===== src/rtl/d5m_sensor_emulator.sv =====
// D5M parallel pixel interface transmitter model.
// Emits FVAL/LVAL/strobe framing with selectable test patterns.
module d5m_sensor_emulator #(
   parameter int ACTIVE_W  = 640,
   parameter int ACTIVE_H  = 480,
   parameter int H_BLANK   = 16,
   parameter int V_BLANK   = 32,
   parameter int FV_LV_GAP = 2
) (
   input  logic        clk,
   input  logic        rst,
   input  logic        pix_en,
   input  logic        enable,
   input  logic        continuous,
   input  logic        start,
   input  logic [1:0]  pattern_sel,
   input  logic [11:0] const_val,
   output logic [11:0] d5m_d,
   output logic        d5m_fval,
   output logic        d5m_lval,
   output logic        d5m_strobe,
   output logic [15:0] frame_count,
   output logic        busy
);

   localparam int XW   = (ACTIVE_W > 1) ? $clog2(ACTIVE_W) : 1;
   localparam int YW   = (ACTIVE_H > 1) ? $clog2(ACTIVE_H) : 1;
   localparam int CM1  = (V_BLANK > H_BLANK) ? V_BLANK : H_BLANK;
   localparam int CMAX = (CM1 > FV_LV_GAP) ? CM1 : FV_LV_GAP;
   localparam int CW   = (CMAX > 1) ? $clog2(CMAX) : 1;

   localparam logic [XW-1:0] X_LAST  = XW'(ACTIVE_W - 1);
   localparam logic [YW-1:0] Y_LAST  = YW'(ACTIVE_H - 1);
   localparam logic [CW-1:0] VB_LAST = CW'(V_BLANK - 1);
   localparam logic [CW-1:0] HB_LAST = CW'(H_BLANK - 1);
   localparam logic [CW-1:0] GP_LAST = CW'(FV_LV_GAP - 1);

   typedef enum logic [2:0] {
      S_IDLE, S_VBLANK, S_FPRE, S_LINE, S_HBLANK, S_FPOST
   } state_t;

   state_t          state_q;
   logic [XW-1:0]   x_q;
   logic [YW-1:0]   y_q;
   logic [CW-1:0]   cnt_q;
   logic [1:0]      pat_q;
   logic [11:0]     cval_q;
   logic [11:0]     fcl_q;
   logic            start_pend_q;
   logic [11:0]     d_q;
   logic            fval_q;
   logic            lval_q;
   logic            strobe_q;
   logic [15:0]     fcount_q;
   logic            busy_q;

   function automatic logic [11:0] pixel(
      input logic [1:0]    pat,
      input logic [XW-1:0] x,
      input logic [YW-1:0] y,
      input logic [11:0]   cv,
      input logic [11:0]   fc
   );
      logic [31:0] s;
      logic [11:0] p;
      s = 32'(x) + 32'(y);
      p = s[11:0];
      unique case (pat)
         2'd0: p = s[11:0];
         2'd1: begin
            if (x[0] == y[0]) p = 12'h800;
            else if (!y[0])   p = 12'hFFF;
            else              p = 12'h000;
         end
         2'd2: p = cv;
         default: p = fc;
      endcase
      return p;
   endfunction

   always_ff @(posedge clk) begin
      if (rst) begin
         state_q      <= S_IDLE;
         x_q          <= '0;
         y_q          <= '0;
         cnt_q        <= '0;
         pat_q        <= '0;
         cval_q       <= '0;
         fcl_q        <= '0;
         start_pend_q <= 1'b0;
         d_q          <= '0;
         fval_q       <= 1'b0;
         lval_q       <= 1'b0;
         strobe_q     <= 1'b0;
         fcount_q     <= '0;
         busy_q       <= 1'b0;
      end else if (!pix_en) begin
         // a start seen between pixel edges is held for the next one
         if (state_q == S_IDLE && start) start_pend_q <= 1'b1;
      end else begin
         unique case (state_q)
            S_IDLE: begin
               start_pend_q <= 1'b0;
               if (enable && (start || start_pend_q || continuous)) begin
                  state_q <= S_VBLANK;
                  busy_q  <= 1'b1;
                  cnt_q   <= '0;
                  x_q     <= '0;
                  y_q     <= '0;
                  pat_q   <= pattern_sel;
                  cval_q  <= const_val;
                  fcl_q   <= fcount_q[11:0];
               end
            end
            S_VBLANK: begin
               if (cnt_q == VB_LAST) begin
                  state_q  <= S_FPRE;
                  cnt_q    <= '0;
                  fval_q   <= 1'b1;
                  strobe_q <= 1'b1;
               end else begin
                  cnt_q <= cnt_q + 1'b1;
               end
            end
            S_FPRE: begin
               if (cnt_q == GP_LAST) begin
                  state_q <= S_LINE;
                  x_q     <= '0;
                  lval_q  <= 1'b1;
                  d_q     <= pixel(pat_q, '0, y_q, cval_q, fcl_q);
               end else begin
                  cnt_q <= cnt_q + 1'b1;
               end
            end
            S_LINE: begin
               if (x_q == X_LAST) begin
                  state_q <= (y_q == Y_LAST) ? S_FPOST : S_HBLANK;
                  cnt_q   <= '0;
                  lval_q  <= 1'b0;
                  d_q     <= '0;
               end else begin
                  x_q <= x_q + 1'b1;
                  d_q <= pixel(pat_q, x_q + 1'b1, y_q, cval_q, fcl_q);
               end
            end
            S_HBLANK: begin
               if (cnt_q == HB_LAST) begin
                  state_q  <= S_LINE;
                  x_q      <= '0;
                  y_q      <= y_q + 1'b1;
                  lval_q   <= 1'b1;
                  strobe_q <= 1'b0;
                  d_q      <= pixel(pat_q, '0, y_q + 1'b1, cval_q, fcl_q);
               end else begin
                  cnt_q <= cnt_q + 1'b1;
               end
            end
            S_FPOST: begin
               if (cnt_q == GP_LAST) begin
                  fval_q   <= 1'b0;
                  strobe_q <= 1'b0;
                  fcount_q <= fcount_q + 16'd1;
                  if (enable && continuous) begin
                     state_q <= S_VBLANK;
                     cnt_q   <= '0;
                     x_q     <= '0;
                     y_q     <= '0;
                     pat_q   <= pattern_sel;
                     cval_q  <= const_val;
                     fcl_q   <= fcount_q[11:0] + 12'd1;
                  end else begin
                     state_q <= S_IDLE;
                     busy_q  <= 1'b0;
                  end
               end else begin
                  cnt_q <= cnt_q + 1'b1;
               end
            end
            default: state_q <= S_IDLE;
         endcase
      end
   end

   assign d5m_d       = d_q;
   assign d5m_fval    = fval_q;
   assign d5m_lval    = lval_q;
   assign d5m_strobe  = strobe_q;
   assign frame_count = fcount_q;
   assign busy        = busy_q;

endmodule

===== config.mk =====
export PLATFORM = ihp-sg13g2
export DESIGN_NAME = d5m_sensor_emulator
export DESIGN_NICKNAME = d
export VERILOG_FILES = /design/src/rtl/d5m_sensor_emulator.sv
export SDC_FILE = /design/constraint.sdc
export NUM_CORES = 1
export LEC_CHECK = 0
export BUFFER_PORTS_ARGS = -buffer_cell sg13g2_buf_2
export CORE_UTILIZATION = 45
export DETAILED_ROUTE_END_ITERATION = 12
export SLEW_MARGIN = 40
export SYNTH_ARGS = -nofsm -noshare
export SYNTH_HDL_FRONTEND = slang
export SYNTH_SLANG_ARGS = --single-unit

===== constraint.sdc =====
create_clock -name clk -period 3.55 [get_ports clk]
set_input_delay 0.1775 -clock clk [delete_from_list [all_inputs] [get_ports clk]]
set_output_delay 0.1775 -clock clk [all_outputs]
set_load 0.03 [all_outputs]

Yosys cells after proc, flatten, opt, wreduce, memory -nomap -nowiden --
Cells that the tools add are included.
Word-level totals: bits in registers 86, bits of input ports 20, output and inout port bits 32, word-level logic and storage cells 141, bits in latches 0, bits in writable memories 0, memories 0, ROM bits 0
Cells by class: reductions and logical operators 27, equal/unequal tests 26, $lt $le $gt $ge 0, multipliers 0, mux-type cells 68, shift operators 0, div/mod/pow operators 0, bitwise logic cells 0, add/subtract/negate cells 6
Operator list (number):
- two-way mux 12 bit | 13
- case mux 12 bit (3 select lines) | 4
- two-way mux 10 bit | 6
- case mux 10 bit (5 select lines) | 1
- case mux 12 bit (2 select lines) | 2
- two-way mux 9 bit | 4
- two-way mux 5 bit | 7
- case mux 5 bit (6 select lines) | 1
- case mux 9 bit (3 select lines) | 1
- inequality test 2 bit (second input constant) | 10
- AND reduction 5 bit | 4
- two-way mux 3 bit | 6
- case mux 3 bit (6 select lines) | 1
- adder 16 x 1 -> 16 bit (second input constant) | 1
- two-way mux 1 bit | 14
- AND reduction 7 bit | 2
- adder 12 x 1 -> 12 bit (second input constant) | 1
- adder 10 x 9 -> 11 bit | 1
- adder 10 x 1 -> 10 bit (second input constant) | 1
- equality test 10 bit (second input constant) | 1
- adder 9 x 1 -> 9 bit (second input constant) | 1
- equality test 9 bit (second input constant) | 1
- nonzero test 3 bit | 3
- AND reduction 4 bit | 2
- 27 further kinds | 39

Logic depth before layout (Yosys ltp) --
Gate-level depths: netlist (run 1).
depth after elaboration 6, mapped depth 12

Worst setup path after synthesis (run 1) --
OpenSTA, ideal clock, no wires.
kind reg-to-reg, from register fcount_q[0] (netlist: frame_count[0]), to register fcount_q[15] (netlist: frame_count[15]), cell stages (with the launch flop) 10, arrival time 1.458 ns, path slack 1.969 ns, period minus slack after synthesis 1.581 ns, cell sequence dfrbpq_1 -> buf_2 -> and3_1 -> nand4_1 -> nor4_2 -> nor2b_2 -> and3_2 -> nand3_1 -> xor2_1 -> nor2_1
Between the ends: cells in the longest elaborated chain, start to end 1
RTL lines:
- from (decl) | RTL line 54 | logic [15:0] fcount_q;
- from (signal assigned) | RTL line 162 | fcount_q <= fcount_q + 16'd1;
- adder 16 x 1 -> 16 bit | RTL line 162
Every way passes these cells. A chain may end at the register's enable or synchronous reset.

Worst setup path after layout (run 1) --
from register x_q[3], to register cnt_q[2]
Between the ends: cells in the longest elaborated chain, start to end 3
RTL lines:
- from (decl) | RTL line 43 | logic [XW-1:0] x_q;
- from (signal assigned) | RTL line 142 | x_q <= x_q + 1'b1;
- equality test 10 bit | RTL line 136 | if (x_q == X_LAST) begin
- inequality test 2 bit (no source line)
- AND reduction 7 bit (no source line)
- to (signal assigned) | RTL line 132 | cnt_q <= cnt_q + 1'b1;
- to (signal assigned) | RTL line 155 | cnt_q <= cnt_q + 1'b1;
- to (signal assigned) | RTL line 176 | cnt_q <= cnt_q + 1'b1;
- to (decl) | RTL line 45 | logic [CW-1:0] cnt_q;
Every way passes these cells.

==> results of run 1 <==
## registers in the layout (all words and copies together) (netlist names)
signal / cells
cval_q: 12
frame_count: 16
y_q: 9
d5m_lval: 1
fcl_q: 12
state_q: 3
d5m_d: 12
d5m_strobe: 1
start_pend_q: 1
busy: 1
pat_q: 2
cnt_q: 5
x_q: 10
d5m_fval: 1
## stage by stage
stage / power [mW] / setup WS [ps] / hold WS (ps) / instances / utilization [%]
6_report: 2.48 / 1490 / 52.0 / 919 / 52.9
5_1_grt: 2.55 / 1280 / 25.1 / 919 / 52.9
4_1_cts: 2.50 / 1510 / 25.9 / 919 / 52.9
3_5_place_dp: 1.48 / 1540 / 278 / 892 / 49.4
3_3_place_gp: 1.48 / 1630 / 272 / 892 / 49.4
2_1_floorplan: 1.45 / 1970 / 262 / 851 / -
## worst max path at each step
| stage | end |
|---|---|
| after global placement | cnt_q[2] |
| after detailed placement | cnt_q[2] |
| after floorplan | frame_count[15] |
| after CTS | cnt_q[2] |
| final | cnt_q[2] |
| after global routing | cnt_q[2] |
## metal layers
| metal | track usage, % | vias up |
|---|---|---|
| Metal1 | - | 2900 |
| Metal2 | 20.8 | 2562 |
| Metal3 | 12.7 | 197 |
| Metal4 | 0.621 | 6 |
| Metal5 | 0 | - |
## worst reg2reg max path, stage delays in order, from the launching register on
cell and delay, ps:
dfrbpq_1 260, nand4_1 360, nor3_2 220, a21oi_2 180, a21oi_1 110, nand4_1 400
nor2_2 160, nand4_1 140, a21oi_1 90
## cells by family after synthesis
group | count (synthesis) | share of synthesized area (%)
AO/OA/AOI/OAI | 177 | 16.7
XOR/XNOR | 43 | 5.82
other | 1 | 0.0677
AND/OR/NAND/NOR | 348 | 27.8
multiplexers | 13 | 2.20
buffers and inverters | 98 | 8.11
flip-flops | 86 | 39.3
## cell usage in the layout, fill, tap and decap left out, types with 4 or more instances in the layout
master    netlist  final
a21o_1         10     10
a21oi_1        64     64
a221oi_1       17     17
a22oi_1        26     26
and2_1         19     19
and3_1          4      4
and4_1          5      5
buf_1          40     60
buf_16          0     16
buf_2          15     51
dfrbpq_1       86     86
inv_1          28     38
mux2_1         13     13
nand2_1        84     84
nand2_2         5      5
nand2b_1       13     13
nand3_1        25     25
nand4_1         8      8
nor2_1        104    104
nor2b_1        12     12
nor3_1         34     34
nor4_1          8      8
o21ai_1        59     59
or2_1           7      7
or3_1           5      5
or4_1           5      5
tiehi           1     86
xnor2_1        28     28
xor2_1         15     15
## power groups by stage
stage	Combinational (mW)	Sequential, mW	Clock (mW)
6_report	0.122	1.35	1.01
5_1_grt	0.137	1.35	1.06
4_1_cts	0.119	1.35	1.03
3_5_place_dp	0.118	1.36	0
3_3_place_gp	0.116	1.36	0
2_1_floorplan	0.0907	1.36	0
## area by class of cell
type,instances,area (um2)
multi-input cells,581,5630
inverters,28,152
clock inverters,10,54.4
flip-flops and latches,86,4210
repair buffers,111,898
tie cells,86,624
fillers,1336,11000
clock buffers,17,749
==> impl_metrics.toml, run 1 <==
[status]
status = "complete, but fails checks"
violations = "max-fanout violations"

[floorplan]
fp.coreArea_um2 = 23300
fp-row-count = 40
die_x_um = 189
start_util_pct = 46.0
io-pin-count = 52
die-height_um = 189
tap_cells = 0
die-area_um2 = 35900

[clocking]
clk_latency_ps = 300
cts_num_sinks = 86
path_clk_slew_ps = 30
hold_buffers = 0
clockBufferDepth = 2
cts_tree = "done"
numCtsBuffers = 17
cts-root-buf = "buf_8"
cts_resized = 0
postCtsSetupBuffers = 0
cts_max_level = 4

[synth]
synthTopCellsByArea = "dfrbpq_1 (39%), nor2_1 (7.0%), nand2_1 (5.7%)"
syn_inst = 766
ys_seq_elements = 86
ys_types = 37
yosysWarnings = 1
yosys-top-cells-count = "nor2_1 (104), dfrbpq_1 (86), nand2_1 (84), a21oi_1 (64), o21ai_1 (59)"
syn_avg_cell_area_um2 = 14.0
netlist_area_um2 = 10700
synth_top_area_share_pct = 39.3
yosys.area.top_type = "dfrbpq_1"
synth.most_common_cell = "nor2_1"
ys.flop_type = "dfrbpq_1"
seq_area_frac_synth_pct = 39.3

[timing]
finalSetupTns_ps = 0
relSlewSlack_pct = 82.6
worst_pin_slew_ps = 436
grt_setup_unrepaired = "false"
hold_viol = 0
layout_min_cycle_time_ps = 2060
max_freq_ghz = 0.486
maxSlewViolCount = 0
report.final.setup_viol = 0
min_period_over_period_pct = 58.0
fanout_violations = 1
fin_worst_skew_ps = 5.22

[route]
finalWirelength_um = 21700
wire_per_inst_um = 23.6
ant_nets = 0
post-route-drc-count = 0
wl_metal4_um = 1350
drt_pass1_iterations = 5
wirelength_metal2_um = 11100
top_layer = "Metal5"
num_vias = 5665
via_per_inst = 6.16
wl_metal3_um = 9290
drt_iter0_drc = 418

[min_path]
hold_depth = 3
worstHoldStart = "const_val[10]"
min_path_type = "in2reg"
hold_end = "cval_q[10]"

[critical_path]
path_buf_inv = 0
worst_path_max_delay_cell = "nand4_1"
r2r_cells = 8
crit_top_cell = "nand4_1"
reg2reg_from = "x_q[3]"
r2r-end = "cnt_q[2]"
startpoint = "x_q[3]"
worst-path-max-fanout = 8
crit_family = "simple AND/OR/NAND/NOR gates"
r2r_slack_ps = 1490
start_kind = "flip-flop"
max_stage_delay_ps = 400
cp.required_ps = 3720
crit_path_end_kind = "flip-flop"
crit_chain = "nand4_1 > nor3_2 > a21oi_2 > a21oi_1 > nand4_1 > nor2_2 > nand4_1 > a21oi_1"
crit_type = "reg2reg"
cp_num_cells = 8
arrival_ps = 2230

[place]
port_buffers = 51
place.gp.congestion = 0.493
dpl_cell_area_um2 = 11500
dpl.hpwl_um = 17100

[finish]
fin_nets = 931
drive_above_1_share_pct = 8.92
diodes = 0
area_delta_synth_final_pct = 14.9
finalInstanceArea_um2 = 12300

[power]
switching_power_mw = 0.413
vdd_ir_drop_max_v = 0.00565
p_comb_share_pct = 4.9
cellPowerDensity_nw_per_um2 = 201
p_leak_nw = 745
p_int_mw = 2.06
swShare_pct = 16.7
seqPwrFrac_pct = 54.5
clockPowerShare_pct = 40.6

[run]
maxCapViolations = 0

[grt]
overflow = 0
track_usage_pct = 8.28
grt_max_degree = 17
grt_pass1_vias = 5643
grt_pass1_wl_um = 34700
antenna_found_initial = 0
(Power assumes the default switching activity.)
==> inputs of run 2 (changes only) <==
--- a/config.mk
+++ b/config.mk
@@ -5,9 +5,11 @@
 export SDC_FILE = /design/constraint.sdc
 export NUM_CORES = 1
 export LEC_CHECK = 0
+export ABC_AREA = 1
 export BUFFER_PORTS_ARGS = -buffer_cell sg13g2_buf_2
 export CORE_UTILIZATION = 45
 export DETAILED_ROUTE_END_ITERATION = 12
+export PLACE_DENSITY = 0.67
 export SLEW_MARGIN = 40
 export SYNTH_ARGS = -nofsm -noshare
 export SYNTH_HDL_FRONTEND = slang
==> constraint.sdc (replaced) <==
create_clock -name clk -period 1.8 [get_ports clk]
set_input_delay 0.09 -clock clk [delete_from_list [all_inputs] [get_ports clk]]
set_output_delay 0.09 -clock clk [all_outputs]
set_load 0.03 [all_outputs]
==> run 2 against run 1 <==
Effect of this change: the run still ends with max-fanout violations unresolved; first-iteration DRC count decreased by 11%; sequential power grew to 2.7 times the previous value; synthesized cell count decreased by 6.5%; core utilization grew 5.7 points; area after synthesis shrank 10%; combinational power rose to 19 times the previous value; clock power grew 96%; critical endpoint is now frame_count[14].
==> impl_metrics.toml, run 2 <==
[status]
status = "complete, but fails checks"
violations = "max-fanout violations"

[route]
via_per_inst = 5.56
drt_pass1_iterations = 5
wire_per_inst_um = 21.5
finalWirelength_um = 20500
drt_iter0_drc = 373
post-route-drc-count = 0
ant_nets = 0
num_vias = 5281

[synth]
seq_area_frac_synth_pct = 43.7
synth_top_area_share_pct = 43.7
ys_types = 33
yosys.area.top_type = "dfrbpq_1"
syn_inst = 716
synthTopCellsByArea = "dfrbpq_1 (44%), a21oi_1 (10%), o21ai_1 (8.4%)"
synth.most_common_cell = "a21oi_1"
netlist_area_um2 = 9630
ys.flop_type = "dfrbpq_1"
yosysWarnings = 1
syn_avg_cell_area_um2 = 13.5
ys_seq_elements = 86
yosys-top-cells-count = "a21oi_1 (110), inv_1 (105), o21ai_1 (89), dfrbpq_1 (86), nand2_1 (81)"

[power]
power_mw = 7.89
seqPwrFrac_pct = 45.8
vdd_ir_drop_max_v = 0.0118
swShare_pct = 30.4
p_int_mw = 5.49
clockPowerShare_pct = 25.1
p_leak_nw = 607
p_comb_share_pct = 29.0
cellPowerDensity_nw_per_um2 = 643
switching_power_mw = 2.40

[grt]
grt_max_degree = 17
antenna_found_initial = 0
grt_pass1_wl_um = 31900
grt_pass1_vias = 5134
overflow = 0
track_usage_pct = 8.28

[timing]
relSlewSlack_pct = 87.0
layout_min_cycle_time_ps = 1790
maxSlewViolCount = 0
fanout_violations = 1
grt_setup_unrepaired = "true"
report.final.setup_viol = 0
fin_worst_skew_ps = 3.28
layout_setup_ws_ps = 10.9
worst_pin_slew_ps = 326
max_freq_ghz = 0.559
min_period_over_period_pct = 99.4
hold_viol = 0

[critical_path]
r2r_cells = 23
crit_path_end_kind = "flip-flop"
arrival_ps = 1960
start_kind = "flip-flop"
worst-path-max-fanout = 3
crit_type = "reg2reg"
cp.required_ps = 1970

[finish]
diodes = 0
mostFrequentLayoutCells = "inv_1 (109), a21oi_1 (108), o21ai_1 (89)"
drive_above_1_share_pct = 17.3
largest_reg_flops = 16
area_delta_synth_final_pct = 27.4
fin_nets = 962
layout_commonest_cell = "inv_1"

[clocking]
cts_max_level = 4
clk_latency_ps = 290
cts_num_sinks = 86
cts_tree = "done"
path_clk_slew_ps = 30
clockBufferDepth = 2
numCtsBuffers = 17
cts-root-buf = "buf_8"

[place]
dpl.hpwl_um = 15800
place.gp.congestion = 0.497
port_buffers = 51
dp_slack_ps = -37.6

[min_path]
hold_depth = 3
min_path_type = "in2reg"

[floorplan]
fp-row-count = 38
die_x_um = 181
die-height_um = 181
tap_cells = 0
start_util_pct = 45.9
fp.coreArea_um2 = 21000
io-pin-count = 52
die-area_um2 = 32900

[run]
maxCapViolations = 0
-- run 2: worst paths after layout --
kind	end	start	slack, ps
hold / removal	pat_q[0]	pattern_sel[0]	20
setup reg to reg	frame_count[14]	frame_count[0]	10
setup / recovery	frame_count[14]	frame_count[0]	10
hold reg to reg	start_pend_q	start_pend_q	280
-- run 2: what timing repair did --
item | in CTS | in global routing
setup endpoints to repair | 2 | 34
gates cloned | 0 | 0
hold buffers | 14 | 0
pin swaps | 2 | 30
setup buffers | 2 | 31
gates resized for setup | 2 | 36
hold endpoints to repair | 17 | 0
-- run 2: metal layers --
metal | wire (um) | share of wire, % | track usage [%]
Metal5 | 0 | 0 | 0
Metal4 | 1000 | 4.9 | 0.205
Metal3 | 8640 | 42 | 12.5
Metal2 | 10800 | 53 | 21.5
-- run 2: layout make-up --
cell class	instances	area, um2
Fill cell	1174	8690
Multi-Input combinational cell	479	4500
Sequential cell	86	4220
Timing Repair Buffer	156	1460
Clock buffer	17	749
Inverter	116	666
Tie cell	86	624
Clock inverter	10	54.4
-- run 2: power groups by stage --
stage                     Combinational [mW]  Clock [mW]  Sequential [mW]
after global placement                  2.11           0             3.63
after floorplan                         1.45           0             3.61
final                                   2.29        1.98             3.62
after CTS                               2.19        2.02             3.62
after global routing                    2.54        2.10             3.67
after detailed placement                2.16           0             3.64
-- run 2: critical path, stage by stage (launching register included) --
cell and delay [ps]:
dfrbpq_1 190, nand2_2 70, nor2_2 70, nand2_2 70, nor2_2 80, inv_2 40
nor2_2 70, inv_2 40, nor2_2 70, inv_2 40, nor2_2 70, inv_2 40
nor2_2 70, inv_2 40, nor2_2 70, inv_2 40, nor2_2 90, inv_2 50
buf_1 70, nor2_2 40, nand3_1 100, nor2b_1 110, o21ai_1 90, nor2b_1 60
-- run 2: cell families after synthesis --
family	after synthesis	share of synthesized area (%)
and+or+nand+nor	234	20.6
AOI/OAI and AO/OA	218	21.2
buffers and inverters	150	10.4
DFF	86	43.7
xor gates and xnor gates	27	4.07
other	1	0.0754
-- run 2: stage by stage --
step | std cells | utilization [%] | cell area (um2) | hold WS, ps | setup TNS [ps]
after global placement | 876 | 51.8 | 10900 | 257 | 0
after global routing | 950 | 58.6 | 12300 | 6.99 | -733
after detailed placement | 876 | 51.8 | 10900 | 259 | -37.6
final | 950 | 58.6 | 12300 | 20.0 | 0
after CTS | 919 | 56.9 | 11900 | 9.45 | -0.0462
after floorplan | 801 | - | 10200 | 189 | 0
==> inputs of run 3 (changes only) <==
--- a/config.mk
+++ b/config.mk
@@ -7,9 +7,9 @@
 export LEC_CHECK = 0
 export ABC_AREA = 1
 export BUFFER_PORTS_ARGS = -buffer_cell sg13g2_buf_2
-export CORE_UTILIZATION = 45
+export CORE_UTILIZATION = 54
 export DETAILED_ROUTE_END_ITERATION = 12
-export PLACE_DENSITY = 0.67
+export PLACE_DENSITY = 0.78
 export SLEW_MARGIN = 40
 export SYNTH_ARGS = -nofsm -noshare
 export SYNTH_HDL_FRONTEND = slang
==> run 3 against run 2 <==
Effect of this change: the flow finishes with violations (max-fanout violations, negative setup slack); die area fell by 14%; largest cell class unchanged; clock power fell by 39%; final cell count fell by 0.21%; final area fell by 2.9%; count of clock-buffer cells in the layout did not move; largest power group unchanged; core utilization rose by 11 points.
==> impl_metrics.toml, run 3 (synthesized netlist as in run 2, its figures left out) <==
[critical_path]
crit_path_end_kind = "flip-flop"
path_buf_inv = 7
arrival_ps = 2020
cp.required_ps = 2020
crit_chain = "nand2_2 > nor2_2 > nand2_2 > nor2_2 > inv_2 > nor2_2 > inv_2 > nor2_2 > inv_2 > nor2_2 > inv_2 > nor2_2 > inv_2 > nor2_2 > inv_2 > nor2_2 > inv_2 > nor3_2 > nand4_1 > o21ai_1 > a21oi_1"
start_kind = "flip-flop"
worst-path-max-fanout = 3
max_stage_delay_ps = 200
crit_family = "simple AND/OR/NAND/NOR gates"
worst_path_max_delay_cell = "dfrbpq_2"
crit_type = "reg2reg"
reg2reg_from = "frame_count[1]"
crit_top_cell = "nor2_2"
startpoint = "frame_count[1]"

[floorplan]
die-height_um = 169
tap_cells = 0
fp-row-count = 34
die_x_um = 169
io-pin-count = 52
start_util_pct = 56.4
fp.coreArea_um2 = 17100
die-area_um2 = 28400

[finish]
diodes = 0
area_delta_synth_final_pct = 23.7
fin_nets = 960
largest_reg_flops = 16
drive_above_1_share_pct = 18.1
multiInputGateArea_um2 = 4530
mostFrequentLayoutCells = "inv_1 (109), a21oi_1 (103), o21ai_1 (89)"
nFillCells = 859
seqCellArea_um2 = 4230
layout_commonest_cell = "inv_1"

[timing]
layout_min_cycle_time_ps = 1800
fin_worst_skew_ps = 11.8
worst_pin_slew_ps = 345
holdWs_ps = 16.3
hold_viol = 0
finalSetupTns_ps = -0.880
report.final.setup_viol = 2
layout_setup_ws_ps = -0.543
min_period_over_period_pct = 100
max_freq_ghz = 0.555
maxSlewViolCount = 0
relSlewSlack_pct = 86.2
fanout_violations = 1
grt_setup_unrepaired = "true"

[place]
place.gp.congestion = 0.515
dpl.hpwl_um = 15200
port_buffers = 51

[route]
drt_iter0_drc = 354
wl_metal4_um = 1620
num_vias = 5424
ant_nets = 0
wirelength_metal2_um = 10400
post-route-drc-count = 0
via_per_inst = 5.72
drt_pass1_iterations = 5
finalWirelength_um = 20300
wire_per_inst_um = 21.4
wl_metal3_um = 8250

[grt]
grt_pass1_wl_um = 31800
antenna_found_initial = 0
grt_pass1_vias = 5164
grt_max_degree = 17
track_usage_pct = 9.57
overflow = 0

[clocking]
clk_latency_ps = 340
clockBufferDepth = 2
cts_tree = "done"
numCtsBuffers = 17
path_clk_slew_ps = 40
cts_num_sinks = 86
cts-root-buf = "buf_4"
cts_max_level = 4

[power]
cellPowerDensity_nw_per_um2 = 595
vdd_ir_drop_max_v = 0.0177
p_leak_nw = 383

[status]
violations = "max-fanout violations, negative setup slack"
status = "complete, but fails checks"

[run]
maxCapViolations = 0

[min_path]
min_path_type = "in2reg"
worstHoldStart = "pix_en"
[run 3: changes by cell type in the layout (fill, tap and decap cells not counted), sizes merged]
cell | before | now
buf | 159 | 155
dlygate4sd3 | 14 | 16
[run 3: worst paths after layout]
kind	cells after the start	slack [ps]	end
max reg2reg	21	-0.5	frame_count[15]
max	21	-0.5	frame_count[15]
min reg2reg	2	300	start_pend_q
min	3	20	d5m_fval
[run 3: worst register-to-register path, stage by stage (launching register included)]
cell and delay [ps]:
dfrbpq_2 200, nand2_2 70, nor2_2 70, nand2_2 70, nor2_2 80, inv_2 40, nor2_2 70, inv_2 30
nor2_2 70, inv_2 40, nor2_2 70, inv_2 40, nor2_2 80, inv_2 40, nor2_2 70, inv_2 40
nor2_2 70, inv_2 40, nor3_2 100, nand4_1 190, o21ai_1 150, a21oi_1 60
[run 3: per-stage QoR]
stage | util, % | setup WS (ps) | instance area, um2 | power, mW | std cells
6_report | 69.7 | -0.543 | 11900 | 7.09 | 948
4_1_cts | 67.5 | 4.91 | 11500 | 6.95 | 918
5_1_grt | 69.7 | -134 | 11900 | 7.48 | 948
3_3_place_gp | 63.2 | 111 | 10800 | 5.63 | 873
2_1_floorplan | - | 54.7 | 10200 | 5.06 | 801
3_5_place_dp | 63.2 | -27.9 | 10800 | 5.71 | 873
[run 3: power by group]
part | internal, mW | switching (mW)
registers | 3.33 | 0.285
logic | 0.786 | 1.48
clock network | 0.687 | 0.523
[run 3: cell type report]
| cell class | count | share of cell area (%) |
|---|---|---|
| repair buffers | 154 | 11.9 |
| inverters | 116 | 5.59 |
| multi-input cells | 479 | 38.1 |
| tie cells | 86 | 5.24 |
| clock inverters | 10 | 0.457 |
| flip-flops and latches | 86 | 35.5 |
| clock buffers | 17 | 3.29 |
[run 3: layer usage]
| metal | track usage [%] | vias to the layer above | share of wire (%) |
|---|---|---|---|
| Metal5 | 0 | - | 0 |
| Metal3 | 14.2 | 262 | 41 |
| Metal4 | 0.321 | 0 | 8.0 |
| Metal2 | 25.1 | 2394 | 51 |
| Metal1 | - | 2768 | - |
[run 3: what timing repair did]
action                                  CTS  global route
hold buffers                             16             0
setup buffers                             2            32
pin swaps                                 3            27
endpoints found under the setup margin    1            43
hold endpoints to repair                 21             0
gates resized for setup                   1            48
